$ cat src/rtl/cbm_window_decoder.sv
// CBM window decoder: integrates per-neuron 2-bit CBM codes over NT accepted beats,
// decodes each count to a WR-bit uni/bipolar value and queues result words in a small FIFO.
module cbm_window_decoder #(
    parameter int unsigned NH     = 8,
    parameter int unsigned WR     = 8,
    parameter int unsigned LOG_NT = 6,
    parameter int unsigned SIGNED = 0,
    parameter int unsigned DEPTH  = 2
) (
    input  logic             iCLK,
    input  logic             iRST,
    input  logic             iValid_AS_HiddenState,
    output logic             oReady_AS_HiddenState,
    input  logic [NH*2-1:0]  iData_AS_HiddenState,
    input  logic             iFlush,
    output logic             oValid_BM_DeHiddenState,
    input  logic             iReady_BM_DeHiddenState,
    output logic [NH*WR-1:0] oData_BM_DeHiddenState
);

    localparam int unsigned NT   = 1 << LOG_NT;
    localparam int unsigned PtrW = (DEPTH > 1) ? $clog2(DEPTH) : 1;
    localparam int unsigned FillW = $clog2(DEPTH + 1);
    localparam int unsigned ShU  = (WR > LOG_NT) ? WR - LOG_NT : 0;
    localparam int unsigned ShS  = (WR > LOG_NT + 1) ? WR - 1 - LOG_NT : 0;

    typedef enum logic {Accum, Push} stateType;

    stateType          stateQ;
    logic              readyQ;
    logic [LOG_NT-1:0] beatQ;
    logic [LOG_NT:0]   cntQ [NH];

    logic [NH*WR-1:0]  mem [DEPTH];
    logic [PtrW-1:0]   rdPtr;
    logic [PtrW-1:0]   wrPtr;
    logic [FillW-1:0]  fill;

    logic              accept;
    logic              lastBeat;
    logic              full;
    logic              pop;
    logic              pushWord;
    logic [NH-1:0]     hit;
    logic [NH*WR-1:0]  decoded;

    // Flush blocks acceptance in its own cycle.
    assign oReady_AS_HiddenState   = readyQ && !iFlush;
    assign accept                  = iValid_AS_HiddenState && oReady_AS_HiddenState;
    assign lastBeat                = (beatQ == LOG_NT'(NT - 1));
    assign full                    = (fill == FillW'(DEPTH));
    assign oValid_BM_DeHiddenState = (fill != '0);
    assign pop                     = oValid_BM_DeHiddenState && iReady_BM_DeHiddenState;
    // A same-edge pop frees the slot when full, so PUSH never bubbles.
    assign pushWord                = (stateQ == Push) && !iFlush && (!full || pop);
    assign oData_BM_DeHiddenState  = oValid_BM_DeHiddenState ? mem[rdPtr] : '0;

    always_comb begin
        hit = '0;
        for (int n = 0; n < NH; n++) begin
            hit[n] = iData_AS_HiddenState[2*n+1] ^ iData_AS_HiddenState[2*n];
        end
    end

    always_comb begin
        logic [WR-1:0] dec;
        logic [WR+1:0] wide;
        logic [WR+1:0] diff;
        decoded = '0;
        for (int n = 0; n < NH; n++) begin
            dec  = '0;
            wide = (WR+2)'(cntQ[n]);
            diff = (wide << 1) - (WR+2)'(NT);
            if (SIGNED == 0) begin
                if (cntQ[n] == (LOG_NT+1)'(NT)) begin
                    dec = '1;
                end else begin
                    dec = WR'(cntQ[n][LOG_NT-1:0]) << ShU;
                end
            end else begin
                // Full count saturates to the largest positive value.
                if (cntQ[n] == (LOG_NT+1)'(NT)) begin
                    dec = {1'b0, {(WR-1){1'b1}}};
                end else begin
                    dec = diff[WR-1:0] << ShS;
                end
            end
            decoded[WR*n +: WR] = dec;
        end
    end

    always_ff @(posedge iCLK or negedge iRST) begin
        if (!iRST) begin
            stateQ <= Accum;
            readyQ <= 1'b1;
            beatQ  <= '0;
            for (int n = 0; n < NH; n++) cntQ[n] <= '0;
        end else if (iFlush) begin
            stateQ <= Accum;
            readyQ <= 1'b1;
            beatQ  <= '0;
            for (int n = 0; n < NH; n++) cntQ[n] <= '0;
        end else begin
            unique case (stateQ)
                Accum: begin
                    if (accept) begin
                        for (int n = 0; n < NH; n++) begin
                            cntQ[n] <= cntQ[n] + (LOG_NT+1)'(hit[n]);
                        end
                        if (lastBeat) begin
                            stateQ <= Push;
                            readyQ <= 1'b0;
                        end else begin
                            beatQ <= beatQ + LOG_NT'(1);
                        end
                    end
                end
                Push: begin
                    if (pushWord) begin
                        stateQ <= Accum;
                        readyQ <= 1'b1;
                        beatQ  <= '0;
                        for (int n = 0; n < NH; n++) cntQ[n] <= '0;
                    end
                end
                default: begin
                    stateQ <= Accum;
                    readyQ <= 1'b1;
                end
            endcase
        end
    end

    always_ff @(posedge iCLK or negedge iRST) begin
        if (!iRST) begin
            rdPtr <= '0;
            wrPtr <= '0;
            fill  <= '0;
            for (int i = 0; i < DEPTH; i++) mem[i] <= '0;
        end else begin
            if (pushWord) begin
                mem[wrPtr] <= decoded;
                wrPtr      <= (wrPtr == PtrW'(DEPTH - 1)) ? '0 : wrPtr + PtrW'(1);
            end
            if (pop) begin
                rdPtr <= (rdPtr == PtrW'(DEPTH - 1)) ? '0 : rdPtr + PtrW'(1);
            end
            case ({pushWord, pop})
                2'b10:   fill <= fill + FillW'(1);
                2'b01:   fill <= fill - FillW'(1);
                default: fill <= fill;
            endcase
        end
    end

endmodule

$ cat config.mk
export PLATFORM = asap7
export DESIGN_NAME = cbm_window_decoder
export DESIGN_NICKNAME = d
export VERILOG_FILES = /design/src/rtl/cbm_window_decoder.sv
export SDC_FILE = /design/constraint.sdc
export NUM_CORES = 1
export LEC_CHECK = 0
export ABC_CLOCK_PERIOD_IN_PS = 430
export BUFFER_PORTS_ARGS = -buffer_cell BUFx3_ASAP7_75t_R
export CORE_MARGIN = 0.75
export CORE_UTILIZATION = 60
export CORNER = TC
export DETAILED_ROUTE_END_ITERATION = 8
export PLACE_DENSITY = 0.82
export SLEW_MARGIN = 15
export SYNTH_ARGS = -nofsm -noshare
export SYNTH_HDL_FRONTEND = slang
export SYNTH_SLANG_ARGS = --single-unit
$ cat constraint.sdc
# times in ps, capacitances in fF
create_clock -name iCLK -period 430 [get_ports iCLK]
set_input_delay 21.5 -clock iCLK [delete_from_list [all_inputs] [get_ports iCLK]]
set_output_delay 21.5 -clock iCLK [all_outputs]
set_load 1 [all_outputs]
==> out/metrics.cfg, run 1 <==
[run_status]
status = finished clean

[die]
die_h_um = 17.78
die_area_um2 = 316.2
die_x_um = 17.78
num_rows = 60
coreArea_um2 = 263.3
start_util_pct = 60.42
ioPinCount = 87

[clock_network]
cts_tree = built
cts_num_sinks = 180
cts_post_setup_buffers_inserted = 0
worstSkewPairLatency_ps = 89
cts_buffer_depth = 2
h-tree-depth = 4
root_buffer = BUFx4
path_clk_slew_ps = 19
cts_hold_buf = 28
cts_buffers = 17

[sta]
tns_ps = 0
tightestPinTransition_ps = 232.2
setup_violations = 0
min_period_ps = 399.3
slew_headroom_pct = 27.42
final-max-slew-violation-count = 0
finalCritPeriodShare_pct = 92.87
rsz0062_at_grt = no
fin_ws_ps = 30.68
skew_ps = 9.095
hold_viol = 0
fmax_mhz = 2504

[synth]
synth-async-reset-ratio_pct = 100.0
synth_area_um2 = 159.1
synth_compound_area_share_pct = 24.15
synthMostInstantiatedCell = DFFASRHQNx1
avgSynthCellArea_um2 = 0.1494
ys.flop_type = DFFASRHQNx1
synth_fa_ha_area_share_pct = 0
synth_top_cell_by_area = DFFASRHQNx1
synth_top_area_share_pct = 42.89
yosys-top-cells-area = DFFASRHQNx1, AOI21x1, AND4x1
ys_ff_latch = 180
synth_comb_area_leader = compound AO/OA/AOI/OAI gates
synth_commonest_cells = DFFASRHQNx1, AOI21x1, BUFx2, INVx1, AND4x1
yosys_warnings = 1
synth-simple-area-share_pct = 22.52
synth_cells = 1065
yosysSeqAreaShare_pct = 42.89
ys_types = 36
yosys.area_share.xor_xnor_pct = 1.714

[power_and_ir_drop]
vdd_drop_max_v = 0.003241
power_switching_mw = 0.3524
p_per_area_nw_per_um2 = 5583
seqPwrFrac_pct = 43.4
intPower_mw = 0.6556
total_power_mw = 1.008
combPwrFrac_pct = 15.1
p_clk_share_pct = 41.5
p_leak_nw = 142.2
swShare_pct = 34.96

[final_layout]
nNetsFinal = 1304
syn2layout_area_growth_pct = 13.52
drive_gt1_share_pct = 25.08
antenna_cells = 0
fill_cells = 1298

[setup_path]
cp.required_ps = 506
crit_cells = 5
crit_path_start_kind = flip-flop
timing.rr.start = fill[0]
crit_type = flip-flop to flip-flop
critPathMaxFanout = 87
crit_arrival_ps = 475
path_buf_inv = 2
end_kind = flip-flop
crit_slowest_cell = DFFASRHQNx1
max_stage_delay_ps = 83
ff2ff_path_depth = 5
crit_family = compound AO/OA/AOI/OAI gates
worstSetupStartpoint = fill[0]
worstPathCellList = INVx1 -> OA31x2 -> BUFx10 -> AND4x1 -> AOI21x1

[global_route]
grt_pass1_wl_mm = 5.221
grt_usage_pct = 12.40
grt_overflow = 0
first_global_vias = 10270
grt_max_degree = 126

[routing]
drt_iter0_markers = 256
wl_m2_mm = 1.121
final_antenna_net_count = 0
totalWireLength_mm = 3.260
vias = 11500
drc = 0
wl_per_cell_um = 2.302
avgViaCountPerCell = 8.121
wl_m4_um = 430
wl_m3_mm = 1.641
first_pass_iters = 4
top_layer_used = M5

[place]
gp_congestion = 0.5606
portBuffers = 86
dp_slack_ps = 95.65
dp_hpwl_mm = 2.115

[min_path]
hold_path.class = input port to flip-flop
hold_depth = 4
hold_start = iData_AS_HiddenState[10]

[run]
max_cap_violations = 0

-- kinds of logic (layout without fill, tap and decap cells) --
family,count (synthesis),in the layout
other,1,180
XOR/XNOR,17,17
AND/OR/NAND/NOR,366,366
buffers and inverters,226,278
flip-flops,180,180
AO/OA/AOI/OAI,275,275
-- cells in the final DEF (no fill, tap or decap), types with 8 or more instances in the layout --
master and n:
DFFASRHQNx1 180, TIEHIx1 180, AOI21x1 118, INVx1 104, AND4x1 102, BUFx3 102, NAND2x1 78, OA211x2 63
AND3x1 55, BUFx2 30, AO31x2 27, OR4x1 26, NOR2x1 25, OR5x1 23, OR3x1 20, BUFx10 20
OA31x2 17, AOI221x1 16, XNOR2x2 10, AO21x1 10, AND2x2 9, NOR3x1 8, OA21x2 8
-- power by group through the flow --
stage | Clock [mW] | Sequential [mW] | Combinational [mW]
3_3_place_gp | 0 | 0.447 | 0.141
4_1_cts | 0.419 | 0.437 | 0.149
6_report | 0.419 | 0.437 | 0.152
5_1_grt | 0.433 | 0.438 | 0.160
3_5_place_dp | 0 | 0.448 | 0.143
2_1_floorplan | 0 | 0.429 | 0.139
-- sequential cells by signal, indices dropped and copies added, names as in the netlist --
register  cells
mem         112
cntQ         56
beatQ         6
fill          2
rdPtr         1
readyQ        1
stateQ        1
wrPtr         1
-- metrics by stage --
stage	cell area [µm²]	util, %	cells	hold slack [ps]
after floorplan	166.9	-	1244	-5.168
after global placement	171.2	65.03	1352	39.86
after detailed placement	171.2	65.03	1352	38.27
after CTS	179.9	68.33	1412	0.008243
after global routing	180.6	68.58	1416	1.266
final	180.6	68.58	1416	2.630
-- layout make-up --
type | instances | area, µm² | share of cell area (%)
Clock inverter | 13 | 2.829 | 1.566
Multi-Input combinational cell | 658 | 76.97 | 42.62
Sequential cell | 180 | 68.23 | 37.78
Clock buffer | 19 | 3.718 | 2.059
Timing Repair Buffer | 140 | 12.80 | 7.089
Tap cell | 120 | 3.499 | 1.938
Inverter | 106 | 4.666 | 2.584
Tie cell | 180 | 7.873 | 4.360
-- worst reg2reg max path: stages, from the launching register on --
cell and delay, ps:
DFFASRHQNx1 83, INVx1 36, OA31x2 74, BUFx10 50
AND4x1 130, AOI21x1 12
-- routing by layer --
layer / GRT usage, % / vias up
M1: - / 4094
M2: 30.64 / 6397
M3: 24.98 / 924
M4: 2.965 / 85
M5: 2.473 / 0
M6: 0 / 0
M7: 0 / -
-- path summary, 6_finish.rpt --
path | end | slack (ps)
setup / recovery | mem[69] | 31
setup reg to reg | mem[69] | 31
min in group asynchronous | mem[1] | 13
max in group asynchronous | cntQ[48] | 312
hold reg to reg | mem[49] | 57
hold / removal | cntQ[17] | 3
Note: power is estimated with default switching activity, not from simulation.
==> run 2: changes to the inputs <==
- CORE_MARGIN: 0.75 -> default
- CTS_BUF_LIST: default -> BUFx16f_ASAP7_75t_R
==> out/metrics.cfg, run 2 (synthesized netlist as in run 1, its figures left out) <==
[setup_path]
cp.required_ps = 409  ; -97 ps
crit_path_start_kind = flip-flop
r2r_setup_slack_ps = 79  ; +48 ps
end_kind = output pin
ff2ff_path_depth = 5  ; unchanged
critPathMaxFanout = 113  ; +30%
timing.rr.start = fill[0]
r2r-end = cntQ[16]
crit_arrival_ps = 350  ; -125 ps
crit_type = flip-flop to output pin

[routing]
avgViaCountPerCell = 8.086  ; -0.44%
drc = 0  ; unchanged
drt_iter0_markers = 286  ; +12%
wl_m4_um = 428  ; -0.47%
first_pass_iters = 4  ; unchanged
wl_m2_mm = 1.101  ; -1.8%
wl_per_cell_um = 2.293  ; -0.40%
final_antenna_net_count = 0  ; unchanged
wl_m3_mm = 1.583  ; -3.5%
totalWireLength_mm = 3.176  ; -2.6%
vias = 11200  ; -2.6%

[final_layout]
seqCellArea_um2 = 68.23  ; unchanged
drive_gt1_share_pct = 23.24  ; -1.8 points
syn2layout_area_growth_pct = 12.79
multiInputGateArea_um2 = 76.97  ; unchanged
fill_cells = 1269  ; -2.2%
top_register = mem
final_cell_mix = DFFASRHQNx1, TIEHIx1, AOI21x1
reg_top3 = mem x112, cntQ x56, beatQ x6
nNetsFinal = 1274  ; -2.3%
antenna_cells = 0  ; unchanged
largest_reg_flops = 112  ; unchanged

[clock_network]
cts_buffer_depth = 2  ; unchanged
cts_tree = built
cts_buffers = 17  ; unchanged
root_buffer = BUFx16f
worstSkewPairLatency_ps = 60  ; -29 ps
postCtsResizedCells = 0
h-tree-depth = 4  ; unchanged
cts_num_sinks = 180  ; unchanged
path_clk_slew_ps = 14  ; -5 ps

[die]
die_h_um = 18.28  ; +2.8%
num_rows = 60  ; unchanged
start_util_pct = 60.42  ; unchanged
ioPinCount = 87  ; unchanged
die_area_um2 = 334.3  ; +5.7%
die_x_um = 18.28  ; +2.8%
coreArea_um2 = 263.3  ; unchanged

[global_route]
first_global_vias = 10060  ; -2.1%
grt_pass1_wl_mm = 5.132  ; -1.7%
use_m3_pct = 22.66  ; -2.3 points
grt_overflow = 0  ; unchanged
grt_use_m4_pct = 2.398  ; -0.57 points
grt_usage_pct = 11.49  ; -0.91 points
grt_use_m2_pct = 29.05  ; -1.6 points
grt_max_degree = 114  ; -9.5%
busiest_layer = M2

[sta]
tns_ps = 0  ; unchanged
final-max-slew-violation-count = 0  ; unchanged
slew_headroom_pct = 9.188  ; -18 points
rsz0062_at_grt = no
fmax_mhz = 2694  ; +7.6%
finalCritPeriodShare_pct = 86.33  ; -6.5 points
min_period_ps = 371.2  ; -28.09 ps
tightestPinTransition_ps = 290.6  ; +58.35 ps
hold_ws_ps = -13.93  ; -16.56 ps
skew_ps = 5.653  ; -3.442 ps
setup_violations = 0  ; unchanged
hold_viol = 10  ; +10

[run]
max_cap_violations = 0  ; unchanged

[place]
gp_congestion = 0.5652  ; +0.82%
dp_hpwl_mm = 2.036  ; -3.7%
portBuffers = 86  ; unchanged

[power_and_ir_drop]
vdd_drop_max_v = 0.005028  ; +55%
p_per_area_nw_per_um2 = 6135  ; +9.9%
p_leak_nw = 141.7  ; -0.31%

[run_status]
violations = hold timing
status = finished with violations

[min_path]
hold_path.class = input port to async pin

run 2: changes by cell type in the layout (fill, tap and decap cells not counted), moves of 2 or more:
cell,previous run,this run
BUFx2,30,4
INVx8,2,0
CKINVDCx6p67,4,0
BUFx8,3,0
CKINVDCx5p33,1,5
BUFx10,20,2
INVx6,0,2
INVx5,4,1
INVx3,0,2
BUFx6f,1,4
BUFx3,102,99
BUFx16f,0,17
run 2: what timing repair did:
| item | in CTS | in global routing |
|---|---|---|
| endpoints found under the hold margin | 43 | 0 |
| setup buffers | 0 | 0 |
| hold buffers | 4 | 0 |
run 2: critical path, cell delays in order, from the launching register on:
cell and delay (ps):
DFFASRHQNx1 61, BUFx10 37, NAND2x1 50, OA211x2 35
BUFx3 20
run 2: stage by stage:
stage          setup WS [ps]  total power [mW]  instance area, µm²  std cells  util, %
2_1_floorplan          154.8            0.5680               166.9       1244        -
3_3_place_gp           91.89            0.5843               171.0       1350    64.94
3_5_place_dp           90.71            0.5872               171.0       1350    64.94
4_1_cts                81.96             1.100               179.4       1385    68.14
5_1_grt                62.54             1.125               179.4       1385    68.14
6_report               58.77             1.101               179.4       1385    68.14
run 2: cell type report:
| type | count | area share (%) |
|---|---|---|
| clock buffer | 17 | 3.039 |
| tap | 120 | 1.950 |
| sequential | 180 | 38.03 |
| timing repair buffer | 110 | 5.607 |
| clock inverter | 14 | 1.487 |
| tie | 180 | 4.388 |
| multi-input combinational | 658 | 42.90 |
| inverter | 106 | 2.600 |
run 2: worst max path at each step:
stage	depth (start not counted)	start	end	slack, ps
global route	4	rdPtr	oData_BM_DeHiddenState[42]	63
global placement	5	stateQ	cntQ[16]	92
finish	4	rdPtr	oData_BM_DeHiddenState[46]	59
detailed placement	5	stateQ	cntQ[16]	91
floorplan	6	fill[0]	mem[100]	155
CTS	4	fill[0]	oData_BM_DeHiddenState[42]	82
run 2: routing by layer:
metal,part of all wire [%],up-vias
M1,-,4033
M2,35,6217
M3,50,876
M4,13,73
M5,2.0,0
M6,0,0
M7,0,-
run 2: where the power goes:
group / internal, mW / switching (mW)
logic: 0.0423 / 0.103
clock network: 0.291 / 0.229
registers: 0.407 / 0.0285
==> run 3: changes to the inputs <==
==> constraint.sdc (replaced) <==
# times in ps, capacitances in fF
create_clock -name iCLK -period 430 [get_ports iCLK]
set_input_delay 21.5 -clock iCLK [delete_from_list [all_inputs] [get_ports iCLK]]
set_output_delay 21.5 -clock iCLK [all_outputs]
set_load 10 [all_outputs]
==> out/metrics.cfg, run 3 (synthesized netlist as in run 1, its figures left out) <==
[routing]
avgViaCountPerCell = 8.141  ; +0.68%
wl_per_cell_um = 2.284  ; -0.38%
totalWireLength_mm = 3.180  ; +0.13%
final_antenna_net_count = 0  ; unchanged
drc = 0  ; unchanged
drt_iter0_markers = 406  ; +42%
first_pass_iters = 5  ; +1
vias = 11330  ; +1.2%

[run]
max_cap_violations = 0  ; unchanged

[final_layout]
nNetsFinal = 1281  ; +0.55%
fin_area_um2 = 179.9  ; +0.28%
drive_gt1_share_pct = 23.66  ; +0.42 points
final_cell_mix = DFFASRHQNx1, TIEHIx1, AOI21x1
largest_reg_flops = 112  ; unchanged
postLayoutCoreUtil_pct = 68.33  ; +0.19 points
reg_top3 = mem x112, cntQ x56, beatQ x6
fill_cells = 1272  ; +0.24%
top_register = mem
syn2layout_area_growth_pct = 13.11
antenna_cells = 0  ; unchanged

[global_route]
grt_usage_pct = 11.40  ; -0.086 points
first_global_vias = 10040  ; -0.19%
grt_max_degree = 95  ; -17%
grt_overflow = 0  ; unchanged
grt_pass1_wl_mm = 5.123  ; -0.18%

[clock_network]
root_buffer = BUFx16f
worstSkewPairLatency_ps = 63  ; +3 ps
cts_buffers = 17  ; unchanged
cts_num_sinks = 180  ; unchanged
cts_post_setup_buffers_inserted = 0  ; unchanged
cts_hold_buf = 4  ; unchanged
h-tree-depth = 4  ; unchanged
postCtsResizedCells = 0  ; unchanged
path_clk_slew_ps = 15  ; about the same
cts_tree = built
cts_buffer_depth = 2  ; unchanged

[die]
start_util_pct = 60.42  ; unchanged
die_x_um = 18.28  ; unchanged
coreArea_um2 = 263.3  ; unchanged
num_rows = 60  ; unchanged
die_h_um = 18.28  ; unchanged
die_area_um2 = 334.3  ; unchanged
ioPinCount = 87  ; unchanged

[setup_path]
crit_slowest_cell = DFFASRHQNx1
crit_path_start_kind = flip-flop
worstPathCellList = BUFx3 -> NAND2x1 -> OA211x2 -> BUFx3
critPathMaxFanout = 17  ; -85%
crit_end = oData_BM_DeHiddenState[32]
end_kind = output pin
r2r_setup_slack_ps = 83  ; +4 ps
max_stage_delay_ps = 122  ; +62 ps
path_common_cell = BUFx3
ff2ff_path_depth = 5  ; unchanged
timing.rr.start = stateQ
crit_family = flip-flops
crit_cells = 4  ; unchanged
cp.required_ps = 409  ; about the same
path_buf_inv = 2  ; unchanged
worstSetupStartpoint = rdPtr
crit_type = flip-flop to output pin
crit_arrival_ps = 330  ; -20 ps
r2r-end = cntQ[16]

[sta]
rsz0062_at_grt = no
fmax_mhz = 2843  ; +5.5%
fin_ws_ps = 78.27  ; +19.50 ps
hold_viol = 0  ; -10
skew_ps = 7.410  ; +1.757 ps
final-max-slew-violation-count = 0  ; unchanged
min_period_ps = 351.7  ; -19.50 ps
tightestPinTransition_ps = 228.4  ; -62.18 ps
finalCritPeriodShare_pct = 81.80  ; -4.5 points
slew_headroom_pct = 28.62  ; +19 points
tns_ps = 0  ; unchanged
setup_violations = 0  ; unchanged

[power_and_ir_drop]
total_power_mw = 1.119  ; +1.7%
p_leak_nw = 143.1  ; +0.97%
vdd_drop_max_v = 0.004523  ; -10%
p_per_area_nw_per_um2 = 6219  ; +1.4%

[place]
dpl_cell_area_um2 = 171.7  ; +0.43%
portBuffers = 86  ; unchanged
gp_congestion = 0.5616  ; -0.64%
dp_hpwl_mm = 2.088  ; +2.5%
dp_slack_ps = 86.12  ; -4.595 ps

[run_status]
status = finished clean

[min_path]
hold_path.class = input port to async pin

[run 3: how the worst min path moves through the flow]
stage	to	slack [ps]	depth (start not counted)
global route	fill[0]	5	3
finish	mem[100]	2	2
detailed placement	stateQ	52	3
global placement	stateQ	51	3
floorplan	readyQ	-5	0
CTS	fill[0]	3	3
[run 3: layer usage]
metal | global-route usage (%) | wire (µm) | up-vias
M1 | - | - | 4047
M2 | 29.09 | 1117 | 6266
M3 | 22.33 | 1569 | 937
M4 | 2.871 | 436 | 82
M5 | 1.906 | 56 | 0
M6 | 0 | 0 | 0
M7 | 0 | 0 | -
[run 3: layout make-up]
type | count | area [µm²] | share of cell area [%]
Multi-Input combinational cell | 658 | 76.97 | 42.78
Sequential cell | 180 | 68.23 | 37.92
Timing Repair Buffer | 117 | 10.79 | 5.996
Tie cell | 180 | 7.873 | 4.376
Clock buffer | 17 | 5.453 | 3.031
Inverter | 106 | 4.666 | 2.593
Tap cell | 120 | 3.499 | 1.945
Clock inverter | 14 | 2.449 | 1.361
[run 3: report_power, final]
part           switching (mW)  internal, mW  leakage, nW
clock network           0.236         0.294         10.9
registers              0.0331         0.406         32.9
logic                   0.101        0.0482         99.4
total                   0.370         0.748          143
[run 3: worst register-to-register path: cells and delay by family, from the launching register on]
| family | cells | stage delay, ps |
|---|---|---|
| AO/OA/AOI/OAI | 2 | 82 |
| buffers and inverters | 1 | 54 |
| flip-flops | 1 | 80 |
| AND/OR/NAND/NOR | 2 | 109 |
[run 3: metrics by stage]
stage               instances  hold slack (ps)
finish                   1392            2.336
floorplan                1244           -5.168
detailed placement       1357            51.54
CTS                      1392            3.061
global route             1392            4.568
global placement         1357            51.43
